$ cat src/rtl/edge_pkg.sv
// Shared definitions for the edge pulse generator.
//   PULSE_CYCLES_MAX : upper bound on the stretch length
//   edge_mode_e      : software-visible mode encoding (bit0 = rise, bit1 = fall)
//   cnt_width()      : stretch counter width for a given pulse length
package edge_pkg;

  localparam int PULSE_CYCLES_MAX = 255;

  typedef enum logic [1:0] {
    EDGE_NONE = 2'b00,
    EDGE_RISE = 2'b01,
    EDGE_FALL = 2'b10,
    EDGE_BOTH = 2'b11
  } edge_mode_e;

  // The counter only has to hold PULSE_CYCLES-1; keep at least one bit so
  // the 1-cycle configuration still elaborates cleanly.
  function automatic int cnt_width(input int pulse_cycles);
    if (pulse_cycles <= 1) return 1;
    return $clog2(pulse_cycles);
  endfunction

endpackage

$ cat src/rtl/edge_pulse_gen_if.sv
// Bundle of the per-channel control inputs and status outputs.
//   master : drives signal_in / rise_en / fall_en / flag_clr, reads the status
//   slave  : the edge_pulse_gen side
interface edge_pulse_gen_if #(
  parameter int WIDTH = 1
);
  logic [WIDTH-1:0] signal_in;
  logic [WIDTH-1:0] rise_en;
  logic [WIDTH-1:0] fall_en;
  logic [WIDTH-1:0] flag_clr;
  logic [WIDTH-1:0] edge_pulse;
  logic [WIDTH-1:0] edge_rise;
  logic [WIDTH-1:0] edge_flag;

  modport master (
    output signal_in, rise_en, fall_en, flag_clr,
    input  edge_pulse, edge_rise, edge_flag
  );

  modport slave (
    input  signal_in, rise_en, fall_en, flag_clr,
    output edge_pulse, edge_rise, edge_flag
  );
endinterface

$ cat src/rtl/edge_pulse_gen_chan.sv
// Single channel: edge detector, pulse stretcher and sticky event flag.
//   clk, rst_n   : clock, asynchronous active-low reset
//   armed_i      : detection enable; low during the cycle(s) that load prev
//   sig_i        : monitored signal (already synchronous)
//   rise_en_i    : accept 0->1 transitions
//   fall_en_i    : accept 1->0 transitions
//   flag_clr_i   : clear strobe for flag_o
//   pulse_o      : stretched pulse, PULSE_CYCLES cycles high per hit
//   rise_o       : polarity of the most recent accepted edge (1 = rising)
//   flag_o       : sticky "edge seen since last clear"
module edge_pulse_gen_chan
  import edge_pkg::*;
#(
  parameter int PULSE_CYCLES = 1
) (
  input  logic clk,
  input  logic rst_n,
  input  logic armed_i,
  input  logic sig_i,
  input  logic rise_en_i,
  input  logic fall_en_i,
  input  logic flag_clr_i,
  output logic pulse_o,
  output logic rise_o,
  output logic flag_o
);

  localparam int CNT_W = cnt_width(PULSE_CYCLES);
  localparam logic [CNT_W-1:0] RELOAD = CNT_W'(PULSE_CYCLES - 1);

  logic             prev_q;
  logic [CNT_W-1:0] cnt_q, cnt_d;
  logic             pulse_q, pulse_d;
  logic             rise_q, rise_d;
  logic             flag_q, flag_d;
  logic             rise_hit, fall_hit, hit;

  always_comb begin
    rise_hit = armed_i & ~prev_q & sig_i & rise_en_i;
    fall_hit = armed_i & prev_q & ~sig_i & fall_en_i;
    hit      = rise_hit | fall_hit;

    cnt_d   = cnt_q;
    pulse_d = pulse_q;
    rise_d  = rise_q;
    if (hit) begin
      // A hit while stretching simply reloads, so merged pulses have no gap.
      cnt_d   = RELOAD;
      pulse_d = 1'b1;
      rise_d  = rise_hit;
    end else if (cnt_q != '0) begin
      cnt_d   = cnt_q - 1'b1;
      pulse_d = 1'b1;
    end else begin
      pulse_d = 1'b0;
    end

    // Set has priority over clear so a coincident event is never lost.
    flag_d = hit | (flag_q & ~flag_clr_i);
  end

  always_ff @(posedge clk or negedge rst_n) begin
    if (!rst_n) begin
      prev_q  <= 1'b0;
      cnt_q   <= '0;
      pulse_q <= 1'b0;
      rise_q  <= 1'b0;
      flag_q  <= 1'b0;
    end else begin
      prev_q  <= sig_i;
      cnt_q   <= cnt_d;
      pulse_q <= pulse_d;
      rise_q  <= rise_d;
      flag_q  <= flag_d;
    end
  end

  assign pulse_o = pulse_q;
  assign rise_o  = rise_q;
  assign flag_o  = flag_q;

endmodule

$ cat src/rtl/edge_pulse_gen.sv
// Multi-channel edge detector with programmable pulse stretch and sticky flags.
//   clk, rst_n : clock, asynchronous active-low reset
//   bus        : edge_pulse_gen_if.slave carrying signal_in, rise_en, fall_en,
//                flag_clr (inputs) and edge_pulse, edge_rise, edge_flag (outputs)
// Build option EDGE_PULSE_GEN_SYNC_EN: adds a 2-flop synchroniser per channel
// in front of detection (3-cycle latency, arming delayed by 2 cycles).
module edge_pulse_gen
  import edge_pkg::*;
#(
  parameter int WIDTH        = 1,
  parameter int PULSE_CYCLES = 1
) (
  input  logic            clk,
  input  logic            rst_n,
  edge_pulse_gen_if.slave bus
);

  generate
    if (PULSE_CYCLES < 1 || PULSE_CYCLES > PULSE_CYCLES_MAX) begin : g_bad_pulse_cycles
      $error("edge_pulse_gen: PULSE_CYCLES must be in 1..%0d", PULSE_CYCLES_MAX);
    end
  endgenerate

  logic [WIDTH-1:0] sig_det;

`ifdef EDGE_PULSE_GEN_SYNC_EN
  // prev must load the first synchronised sample, which reaches sync2_q on
  // the second edge after release, so arming completes on the third.
  localparam logic [1:0] ARM_EDGES = 2'd3;

  logic [WIDTH-1:0] sync1_q, sync2_q;

  always_ff @(posedge clk or negedge rst_n) begin
    if (!rst_n) begin
      sync1_q <= '0;
      sync2_q <= '0;
    end else begin
      sync1_q <= bus.signal_in;
      sync2_q <= sync1_q;
    end
  end

  assign sig_det = sync2_q;
`else
  localparam logic [1:0] ARM_EDGES = 2'd1;

  assign sig_det = bus.signal_in;
`endif

  // Edges seen since release; detection is held off until prev holds a real
  // sample, so a level held across reset cannot look like an edge.
  logic [1:0] arm_cnt_q;
  logic       armed;

  always_ff @(posedge clk or negedge rst_n) begin
    if (!rst_n) begin
      arm_cnt_q <= 2'd0;
    end else if (arm_cnt_q != ARM_EDGES) begin
      arm_cnt_q <= arm_cnt_q + 2'd1;
    end
  end

  assign armed = (arm_cnt_q == ARM_EDGES);

  logic [WIDTH-1:0] pulse_w, rise_w, flag_w;

  generate
    for (genvar gi = 0; gi < WIDTH; gi++) begin : g_chan
      edge_pulse_gen_chan #(
        .PULSE_CYCLES (PULSE_CYCLES)
      ) u_chan (
        .clk        (clk),
        .rst_n      (rst_n),
        .armed_i    (armed),
        .sig_i      (sig_det[gi]),
        .rise_en_i  (bus.rise_en[gi]),
        .fall_en_i  (bus.fall_en[gi]),
        .flag_clr_i (bus.flag_clr[gi]),
        .pulse_o    (pulse_w[gi]),
        .rise_o     (rise_w[gi]),
        .flag_o     (flag_w[gi])
      );
    end
  endgenerate

  assign bus.edge_pulse = pulse_w;
  assign bus.edge_rise  = rise_w;
  assign bus.edge_flag  = flag_w;

endmodule

$ cat src/flat_wrapper.sv
// flat-port wrapper written by rule: the top's interface ports become plain ports
module edge_pulse_gen_flat import edge_pkg::*;
#(
  parameter int WIDTH        = 1,
  parameter int PULSE_CYCLES = 1
)
  (clk, rst_n, bus_signal_in, bus_rise_en, bus_fall_en, bus_flag_clr, bus_edge_pulse, bus_edge_rise, bus_edge_flag);
  edge_pulse_gen_if #(.WIDTH(WIDTH)) bus_i ();
  input  logic clk;
  input  logic rst_n;
  input wire logic [$bits(bus_i.signal_in)-1:0] bus_signal_in;
  input wire logic [$bits(bus_i.rise_en)-1:0] bus_rise_en;
  input wire logic [$bits(bus_i.fall_en)-1:0] bus_fall_en;
  input wire logic [$bits(bus_i.flag_clr)-1:0] bus_flag_clr;
  output wire logic [$bits(bus_i.edge_pulse)-1:0] bus_edge_pulse;
  output wire logic [$bits(bus_i.edge_rise)-1:0] bus_edge_rise;
  output wire logic [$bits(bus_i.edge_flag)-1:0] bus_edge_flag;
  assign bus_i.signal_in = bus_signal_in;
  assign bus_i.rise_en = bus_rise_en;
  assign bus_i.fall_en = bus_fall_en;
  assign bus_i.flag_clr = bus_flag_clr;
  assign bus_edge_pulse = bus_i.edge_pulse;
  assign bus_edge_rise = bus_i.edge_rise;
  assign bus_edge_flag = bus_i.edge_flag;
  edge_pulse_gen #(.WIDTH(WIDTH), .PULSE_CYCLES(PULSE_CYCLES)) u_core (.clk(clk), .rst_n(rst_n), .bus(bus_i));
endmodule
$ cat config.mk
export PLATFORM = asap7
export DESIGN_NAME = edge_pulse_gen_flat
export DESIGN_NICKNAME = d
export VERILOG_FILES = /design/src/rtl/edge_pkg.sv /design/src/rtl/edge_pulse_gen_if.sv /design/src/rtl/edge_pulse_gen_chan.sv /design/src/rtl/edge_pulse_gen.sv /design/src/flat_wrapper.sv
export SDC_FILE = /design/constraint.sdc
export NUM_CORES = 1
export LEC_CHECK = 0
export ABC_AREA = 1
export BUFFER_PORTS_ARGS = -buffer_cell BUFx3_ASAP7_75t_R
export CAP_MARGIN = 20
export CORE_AREA = 2 2 6.1 6.3
export CORNER = BC
export DETAILED_ROUTE_END_ITERATION = 10
export DIE_AREA = 0 0 8.1 8.3
export GPL_TIMING_DRIVEN = 0
export SYNTH_ARGS = -nofsm -noshare
export SYNTH_HDL_FRONTEND = slang
export SYNTH_SLANG_ARGS = --single-unit
$ cat constraint.sdc
# times in ps, capacitances in fF
create_clock -name clk -period 150 [get_ports clk]
set_input_delay 15 -clock clk [delete_from_list [all_inputs] [get_ports clk]]
set_output_delay 15 -clock clk [all_outputs]
set_load 5 [all_outputs]
==> results.py, run 1 <==
metrics = {
    "worst_setup_path": {
        "end_kind": "register",
        "cp_max_fo": 2,
        "reg2reg_to": "u_core.g_chan[0].u_chan.flag_o",
        "r2r_cells": 4,
        "crit_type": "register to register",
        "crit_start": "u_core.g_chan[0].u_chan.prev_q",
        "crit_arrival_ps": 123,
        "r2r_slack_ps": 39,
        "worstPathRequired_ps": 162,
        "startpoint_type": "register",
        "timing.rr.start": "u_core.g_chan[0].u_chan.prev_q",
    },
    "synth": {
        "seq_area_frac_synth": 0.511,
        "synth.distinct_cells": 13,
        "synth_top_flop_cell": "DFFASRHQNx1",
        "yosysWarnings": 1,
        "synth_cells": 30,
        "syn_area_per_cell_um2": 0.148,
        "ys_ff_latch": 6,
        "synth-async-reset-ratio": 1.00,
        "netlist_area_um2": 4.45,
    },
    "timing": {
        "relSlewSlack": 0.867,
        "holdWs_ps": 3.71,
        "hold_viol": 0,
        "rsz0062_at_grt": "false",
        "fin_crit_sh": 0.738,
        "period_minus_slack_ps": 111,
        "skew_ps": 0.848,
        "fin_setup_tns_ps": 0,
        "tightestPinTransition_ps": 42.4,
        "drv_slew": 0,
        "setup_violations": 0,
        "max_freq_ghz": 9.03,
    },
    "clock_network": {
        "clk_pin_slew_ps": 9,
        "clk_latency_ps": 26,
        "numCtsBuffers": 3,
        "postCtsHoldBufs": 3,
        "cts_sinks": 6,
        "cts_tree": "done",
        "h-tree-depth": 1,
        "ctsRootBufferMaster": "BUFx2",
        "post-cts-setup-buffers": 0,
        "cts_buffer_depth": 2,
        "cts-resized-gates": 0,
    },
    "floorplan": {
        "rows": 15,
        "core-area_um2": 16.2,
        "ios": 9,
        "die_area_um2": 67.2,
        "die_w_um": 8.10,
        "die_y_um": 8.30,
        "start_util": 0.275,
    },
    "placement": {
        "dpl.hpwl_um": 55.6,
        "port_buffers": 8,
        "gp_congestion": 0.474,
        "placed_area_um2": 6.24,
    },
    "finish": {
        "design_area_um2": 6.68,
        "layout_commonest_cell": "BUFx3",
        "syn2layout_area_growth_pct": 50.2,
        "drive_gt1_frac": 0.469,
        "nFillCells": 86,
        "antennaDiodeCount": 0,
        "layout_common_cells": "BUFx3 (8), INVx1 (6), BUFx2 (6), DFFASRHQNx1 (6), TIEHIx1 (6)",
        "fin_nets": 57,
        "final_core_util": 0.413,
    },
    "drt": {
        "m3_length_um": 23,
        "firstDrtPassIters": 2,
        "vias": 271,
        "via_per_inst": 3.43,
        "wl_per_cell_um": 0.785,
        "drc_errors": 0,
        "routed-wl-m4_um": 8,
        "ant_nets": 0,
        "drt_iter0_drc": 3,
        "drt_wl_total_um": 62,
        "m2_length_um": 25,
    },
    "worst_hold_path": {
        "holdPathEnd": "u_core.g_chan[0].u_chan.prev_q",
        "worstHoldStart": "bus_signal_in",
        "hold_depth": 2,
        "hold_path_class": "input pin to register",
    },
    "pwr": {
        "powerDensity_nw_per_um2": 19900,
        "p_leak_nw": 3.01,
        "finalPower_mw": 0.133,
        "peakVddDrop_v": 0.00409,
    },
    "global_route": {
        "grt_pass1_vias": 266,
        "grt_usage": 0.0144,
        "grt_max_degree": 7,
        "grt_pass1_wl_um": 112,
        "overflow": 0,
    },
    "run": {
        "cap_violations": 0,
    },
    "status": {
        "status": "finished, final reports clean",
    },
}
[metrics by stage]
step,worst slack [ps],cells
2_1_floorplan,43.0,35
3_3_place_gp,41.0,73
3_5_place_dp,40.8,73
4_1_cts,38.8,79
5_1_grt,34.9,79
6_report,39.3,79
[metal layers]
layer / GRT usage / vias to the layer above / share of wire
M3: 0.0200 / 13 / 0.37
M1: - / 115 / -
M6: 0 / 0 / 0
M7: 0 / - / 0
M5: 0.00871 / 0 / 0.081
M2: 0.0260 / 138 / 0.40
M4: 0.0186 / 5 / 0.13
[area by class of cell]
type	count	area [um^2]	area share
clock buffer	3	0.219	0.0328
multi-input combinational	13	1.57	0.236
inverter	10	0.554	0.0830
tap	30	0.875	0.131
sequential	6	2.27	0.341
tie	6	0.262	0.0393
timing repair buffer	11	0.919	0.138
[report_power, final]
| part | internal (mW) | leakage, nW | switching (mW) |
|---|---|---|---|
| registers | 0.0505 | 0.693 | 0.00224 |
| logic | 0.0142 | 2.19 | 0.0193 |
| clock network | 0.0265 | 0.130 | 0.0198 |
| total | 0.0911 | 3.01 | 0.0414 |
[worst max path at each step]
| stage | end | cells after the start | slack, ps |
|---|---|---|---|
| final | u_core.g_chan[0].u_chan.flag_o | 4 | 39 |
| after CTS | bus_edge_rise | 2 | 39 |
| after detailed placement | u_core.g_chan[0].u_chan.flag_o | 4 | 41 |
| after global placement | u_core.g_chan[0].u_chan.flag_o | 4 | 41 |
| after floorplan | u_core.g_chan[0].u_chan.flag_o | 4 | 43 |
| after global routing | bus_edge_rise | 2 | 35 |
[state kept, by name (all words and copies together), names as in the netlist]
register	cells
u_core.g_chan.u_chan.prev_q	1
u_core.g_chan.u_chan.rise_o	1
u_core.g_chan.u_chan.flag_o	1
u_core.g_chan.u_chan.pulse_o	1
u_core.arm_cnt_q	2
[worst max-delay path, stage by stage, from the launching register on]
cell	delay (ps)
DFFASRHQNx1	55
INVx6	9
NOR2x2	10
OAI21x1	13
NAND2x2	9
[Yosys cell counts, types with 2 or more instances]
cell / count / area share
NOR2x2: 2 / 0.066
INVx1: 6 / 0.059
OAI21x1: 2 / 0.052
NAND2x1: 3 / 0.059
INVx2: 3 / 0.039
DFFASRHQNx1: 6 / 0.51
NAND2x2: 2 / 0.066
[logic make-up (layout without fill, tap and decap cells)]
| kind of cell | after synthesis | after routing | share of synthesized area |
|---|---|---|---|
| AOI/OAI and AO/OA | 2 | 2 | 0.0525 |
| buffers and inverters | 10 | 24 | 0.125 |
| and+or+nand+nor | 11 | 11 | 0.302 |
| other | 1 | 6 | 0.00984 |
| DFF | 6 | 6 | 0.511 |
(Power assumes the default switching activity.)
==> inputs of run 2 (changes only) <==
- clock period: 150 -> 95 ps (I/O delays scaled with it)
==> run 2 against run 1 <==
  * The run now ends with negative setup slack unresolved
  * Clock skew about the same
  * Register-to-register slack worse by 55 ps
  * Non-clock buffer count up 4
  * Hold slack worse by 2.3 ps
  * Global-route usage up 0.094 points
  * Fmax down 0.23%
  * Clock power up 58%
  * Critical path depth unchanged
  * Setup slack worse by 55 ps
  * Critical path type unchanged
  * Critical endpoint unchanged
  * Largest power group unchanged
==> results.py, run 2 (synthesis results as in run 1) <==
metrics = {
    "status": {
        "status": "finished, violations left",
        "violations": "negative setup slack",
    },
    "pwr": {
        "intPower_mw": 0.148,
        "switchingPower_mw": 0.0666,
        "comb_power_share": 0.273,
        "powerDensity_nw_per_um2": 30700,
        "p_clk_frac": 0.340,
        "finalPower_mw": 0.215,
        "peakVddDrop_v": 0.00647,
        "p_leak_nw": 3.32,
        "swShare": 0.310,
        "p_seq_frac": 0.387,
    },
    "finish": {
        "layout_common_cells": "BUFx3 (10), BUFx2 (8), INVx1 (6), DFFASRHQNx1 (6), TIEHIx1 (6)",
        "nFillCells": 88,
        "final_core_util": 0.432,
        "multi_input_comb_area_um2": 1.57,
        "fin_nets": 61,
        "drive_gt1_frac": 0.509,
        "final_cells": 83,
        "layout_commonest_cell": "BUFx3",
        "largest_reg_flops": 2,
        "regArea_um2": 2.27,
        "regMostFlops": "u_core.arm_cnt_q",
        "antennaDiodeCount": 0,
        "syn2layout_area_growth_pct": 57.4,
    },
    "global_route": {
        "grt_usage": 0.0154,
        "grt_max_degree": 7,
        "grt_pass1_vias": 287,
        "grt_pass1_wl_um": 123,
        "overflow": 0,
    },
    "clock_network": {
        "clk_latency_ps": 26,
        "cts_sinks": 6,
        "cts_tree": "done",
        "cts-resized-gates": 0,
        "ctsRootBufferMaster": "BUFx2",
        "clk_pin_slew_ps": 9,
        "h-tree-depth": 1,
        "cts_buffer_depth": 2,
        "numCtsBuffers": 3,
    },
    "worst_setup_path": {
        "timing.rr.start": "u_core.g_chan[0].u_chan.prev_q",
        "worstPathRequired_ps": 107,
        "r2r_slack_ps": -16,
        "end_kind": "register",
        "startpoint_type": "register",
        "reg2reg_to": "u_core.g_chan[0].u_chan.flag_o",
        "crit_type": "register to register",
        "r2r_cells": 4,
        "cp_max_fo": 2,
        "crit_arrival_ps": 123,
    },
    "floorplan": {
        "die_w_um": 8.10,
        "die_y_um": 8.30,
        "core-area_um2": 16.2,
        "ios": 9,
        "rows": 15,
        "start_util": 0.275,
        "die_area_um2": 67.2,
    },
    "drt": {
        "firstDrtPassIters": 2,
        "m3_length_um": 28,
        "drc_errors": 0,
        "routed-wl-m4_um": 8,
        "m2_length_um": 26,
        "drt_iter0_drc": 3,
        "wl_per_cell_um": 0.795,
        "vias": 279,
        "via_per_inst": 3.36,
        "drt_wl_total_um": 66,
        "ant_nets": 0,
    },
    "placement": {
        "port_buffers": 8,
        "post-place-ws_ps": -14.2,
        "gp_congestion": 0.474,
        "dpl.hpwl_um": 55.6,
        "place_inst": 73,
    },
    "timing": {
        "relSlewSlack": 0.867,
        "tightestPinTransition_ps": 42.4,
        "fin_crit_sh": 1.17,
        "setup_violations": 6,
        "drv_slew": 0,
        "holdWs_ps": 1.41,
        "skew_ps": 0.848,
        "period_minus_slack_ps": 111,
        "rsz0062_at_grt": "true",
        "hold_viol": 0,
        "max_freq_ghz": 9.01,
        "worst_slack_ps": -16.0,
    },
    "worst_hold_path": {
        "hold_path_class": "input pin to async pin",
    },
    "run": {
        "cap_violations": 0,
    },
}
[run 2: worst max-delay path by stage]
| stage | startpoint | end | slack (ps) | depth (start not counted) |
|---|---|---|---|---|
| 2_1_floorplan | u_core.g_chan[0].u_chan.prev_q | u_core.g_chan[0].u_chan.flag_o | -12 | 4 |
| 3_3_place_gp | u_core.g_chan[0].u_chan.prev_q | u_core.g_chan[0].u_chan.flag_o | -14 | 4 |
| 3_5_place_dp | u_core.g_chan[0].u_chan.prev_q | u_core.g_chan[0].u_chan.flag_o | -14 | 4 |
| 4_1_cts | u_core.g_chan[0].u_chan.prev_q | u_core.g_chan[0].u_chan.flag_o | -16 | 4 |
| 5_1_grt | u_core.g_chan[0].u_chan.prev_q | u_core.g_chan[0].u_chan.flag_o | -19 | 4 |
| 6_report | u_core.g_chan[0].u_chan.prev_q | u_core.g_chan[0].u_chan.flag_o | -16 | 4 |
[run 2: layout make-up]
type,instances,share of cell area
flip-flops and latches,6,0.325
multi-input cells,13,0.225
repair buffers,15,0.177
well taps,30,0.125
inverters,10,0.0792
tie cells,6,0.0375
clock buffers,3,0.0313
[run 2: metrics by stage]
stage,instance area [um^2],TNS [ps]
global route,7.00,-75.7
finish,7.00,-57.6
detailed placement,6.24,-38.6
CTS,7.00,-59.4
global placement,6.24,-37.8
floorplan,4.67,-32.7
[run 2: power groups by stage]
stage | registers (mW) | clock network, mW | logic, mW
CTS | 0.0833 | 0.0745 | 0.0593
detailed placement | 0.0845 | 0 | 0.0510
finish | 0.0833 | 0.0731 | 0.0586
global route | 0.0834 | 0.0792 | 0.0618
floorplan | 0.0844 | 0 | 0.0309
global placement | 0.0845 | 0 | 0.0507
[run 2: what timing repair did]
item / 4_1_cts / 5_1_grt
hold buffers: 5 / 0
pin swaps: 0 / 1
hold endpoints to repair: 8 / 0
setup buffers: 2 / 0
endpoints found under the setup margin: 6 / 6
cloned: 0 / 0
[run 2: worst max-delay path, stage by stage, from the launching register on]
cell	delay, ps
DFFASRHQNx1	55
INVx6	9
NOR2x2	10
OAI21x1	13
NAND2x2	9
[run 2: layer usage]
| metal | track usage | vias up | share of wire |
|---|---|---|---|
| M7 | 0 | - | 0 |
| M6 | 0 | 0 | 0 |
| M5 | 0.00747 | 0 | 0.045 |
| M4 | 0.0186 | 3 | 0.12 |
| M3 | 0.0232 | 13 | 0.42 |
| M2 | 0.0281 | 140 | 0.39 |
| M1 | - | 123 | - |
==> inputs of run 3 (changes only) <==
- BUFFER_PORTS_ARGS: -buffer_cell BUFx3_ASAP7_75t_R -> default
- DONT_BUFFER_PORTS: default -> 1
- SYNTH_HIERARCHICAL: default -> 1
- SYNTH_MINIMUM_KEEP_SIZE: default -> 0
==> run 3 against run 2 <==
  * The run still ends with negative setup slack unresolved
  * Via count decreased by 3.2%
  * Power decreased by 3.7%
  * Critical path depth increased by 1
  * Area after synthesis increased by 1.6%
  * Die area unchanged
  * Routed wire length increased by 17%
  * First-iteration DRC count unchanged
  * Hold slack got worse by 0.20 ps
  * Largest cell class unchanged
==> results.py, run 3 <==
metrics = {
    "status": {
        "status": "finished, violations left",
        "violations": "negative setup slack",
    },
    "finish": {
        "antennaDiodeCount": 0,
        "syn2layout_area_growth_pct": 52.9,
        "layout_commonest_cell": "BUFx2",
        "layout_common_cells": "BUFx2 (12), DFFASRHQNx1 (6), TIEHIx1 (6)",
        "fin_nets": 56,
        "design_area_um2": 6.91,
        "drive_gt1_frac": 0.625,
        "nFillCells": 78,
        "regArea_um2": 2.27,
        "largest_reg_flops": 2,
        "final_cells": 78,
        "multi_input_comb_area_um2": 2.00,
        "final_core_util": 0.427,
        "regMostFlops": "u_core/arm_cnt_q",
    },
    "worst_setup_path": {
        "cp_max_fo": 3,
        "worstPathRequired_ps": 107,
        "r2r_slack_ps": -26,
        "startpoint_type": "register",
        "path_cells": "INVx3 -> NOR2x2 -> AND2x4 -> NAND2x2 -> NAND3x1",
        "end_kind": "register",
        "reg2reg_to": "u_core/g_chan[0].u_chan/flag_o",
        "crit_slowest_cell": "DFFASRHQNx1",
        "crit_type": "register to register",
        "crit_arrival_ps": 132,
        "cpPeakStageDelay_ps": 49,
        "path_delay_family": "flip-flops",
        "critPathBufInv": 1,
        "r2r_cells": 5,
        "timing.rr.start": "u_core/arm_cnt_q[1]",
    },
    "drt": {
        "ant_nets": 0,
        "drt_wl_total_um": 77,
        "firstDrtPassIters": 2,
        "via_per_inst": 3.46,
        "vias": 270,
        "wl_per_cell_um": 0.987,
        "drt_iter0_drc": 3,
        "drc_errors": 0,
    },
    "timing": {
        "hold_viol": 0,
        "holdWs_ps": 1.20,
        "rsz0062_at_grt": "true",
        "skew_ps": 1.19,
        "relSlewSlack": 0.889,
        "max_freq_ghz": 8.29,
        "period_minus_slack_ps": 121,
        "tightestPinTransition_ps": 35.5,
        "drv_slew": 0,
        "fin_crit_sh": 1.27,
        "fin_setup_tns_ps": -77.2,
        "setup_violations": 4,
        "worst_slack_ps": -25.6,
    },
    "floorplan": {
        "ios": 9,
        "start_util": 0.279,
        "core-area_um2": 16.2,
        "die_area_um2": 67.2,
        "die_y_um": 8.30,
        "rows": 15,
        "die_w_um": 8.10,
    },
    "clock_network": {
        "clk_latency_ps": 26,
        "ctsRootBufferMaster": "BUFx2",
        "cts_sinks": 6,
        "cts_buffer_depth": 2,
        "numCtsBuffers": 3,
        "clk_pin_slew_ps": 9,
        "h-tree-depth": 1,
        "cts_tree": "done",
    },
    "synth": {
        "synthTopCellsByArea": "DFFASRHQNx1 (50%), NAND2x2 (13%), AND2x4 (6.5%), INVx1 (3.9%), NAND2x1 (3.9%)",
        "seq_area_frac_synth": 0.503,
        "syn_area_per_cell_um2": 0.156,
        "yosysWarnings": 34,
        "synth_cells": 29,
        "synth_common_cells": "DFFASRHQNx1 (6), INVx1 (4), NAND2x2 (4)",
        "yosysTopAreaCell": "DFFASRHQNx1",
        "synth_top_flop_cell": "DFFASRHQNx1",
        "synth.top_cell.area_share": 0.503,
        "synth-async-reset-ratio": 1.00,
        "synth.distinct_cells": 14,
        "ys_ff_latch": 6,
        "netlist_area_um2": 4.52,
        "synth.most_common_cell": "DFFASRHQNx1",
    },
    "pwr": {
        "peakVddDrop_v": 0.00516,
        "p_leak_nw": 3.81,
        "finalPower_mw": 0.207,
        "powerDensity_nw_per_um2": 30000,
    },
    "placement": {
        "post-place-ws_ps": -26.1,
        "port_buffers": 0,
        "dpl.hpwl_um": 59.1,
        "place_inst": 63,
        "placed_area_um2": 5.69,
        "gp_congestion": 0.494,
    },
    "global_route": {
        "overflow": 0,
        "grt_pass1_wl_um": 122,
        "grt_usage": 0.0159,
        "grt_pass1_vias": 282,
        "grt_max_degree": 7,
    },
    "run": {
        "cap_violations": 0,
    },
    "worst_hold_path": {
        "hold_path_class": "input pin to async pin",
    },
}
[run 3: layer usage]
layer | up-vias | wire length (um) | GRT usage | part of all wire
M3 | 16 | 39 | 0.0316 | 0.51
M7 | - | 0 | 0 | 0
M2 | 137 | 23 | 0.0208 | 0.30
M5 | 0 | 4 | 0.00933 | 0.052
M1 | 113 | - | - | -
M6 | 0 | 0 | 0 | 0
M4 | 4 | 9 | 0.0174 | 0.12
[run 3: timing repair]
| action | CTS | global route |
|---|---|---|
| resized for setup | 2 | 1 |
| setup buffers | 3 | 1 |
| gates cloned | 0 | 0 |
| hold buffers | 5 | 4 |
| hold endpoints to repair | 10 | 4 |
| setup endpoints to repair | 6 | 7 |
[run 3: cells by family (layout without fill, tap and decap cells)]
group	after synthesis	in the layout	share of synthesized area
other cells	2	6	0.0194
buf+inv	6	21	0.0742
flops	6	6	0.503
compound gates	1	1	0.0258
simple gates	14	14	0.377
[run 3: how the worst max path moves through the flow]
stage | start | endpoint | slack (ps) | depth (start not counted)
after floorplan | u_core/arm_cnt_q[1] | u_core/g_chan[0].u_chan/flag_o | -22 | 5
after global placement | u_core/arm_cnt_q[1] | u_core/g_chan[0].u_chan/flag_o | -26 | 5
after detailed placement | u_core/arm_cnt_q[1] | u_core/g_chan[0].u_chan/flag_o | -26 | 5
after CTS | u_core/arm_cnt_q[1] | u_core/g_chan[0].u_chan/flag_o | -23 | 5
after global routing | u_core/arm_cnt_q[1] | u_core/g_chan[0].u_chan/flag_o | -28 | 5
final | u_core/arm_cnt_q[1] | u_core/g_chan[0].u_chan/flag_o | -26 | 5
[run 3: final cells by class]
type | instances | area share
Tie cell | 6 | 0.0380
Timing Repair Buffer | 12 | 0.133
Sequential cell | 6 | 0.329
Tap cell | 30 | 0.127
Multi-Input combinational cell | 15 | 0.289
Clock buffer | 3 | 0.0316
Inverter | 6 | 0.0527
[run 3: worst min-delay path: stages]
cell and delay (ps):
BUFx2 10, BUFx2 11, BUFx2 18
[run 3: where the power goes]
| group | total (mW) | internal [mW] | switching (mW) | leakage [nW] |
|---|---|---|---|---|
| sequential | 0.0835 | 0.0797 | 0.00385 | 0.693 |
| clock | 0.0756 | 0.0419 | 0.0337 | 0.130 |
| combinational | 0.0479 | 0.0183 | 0.0297 | 2.98 |
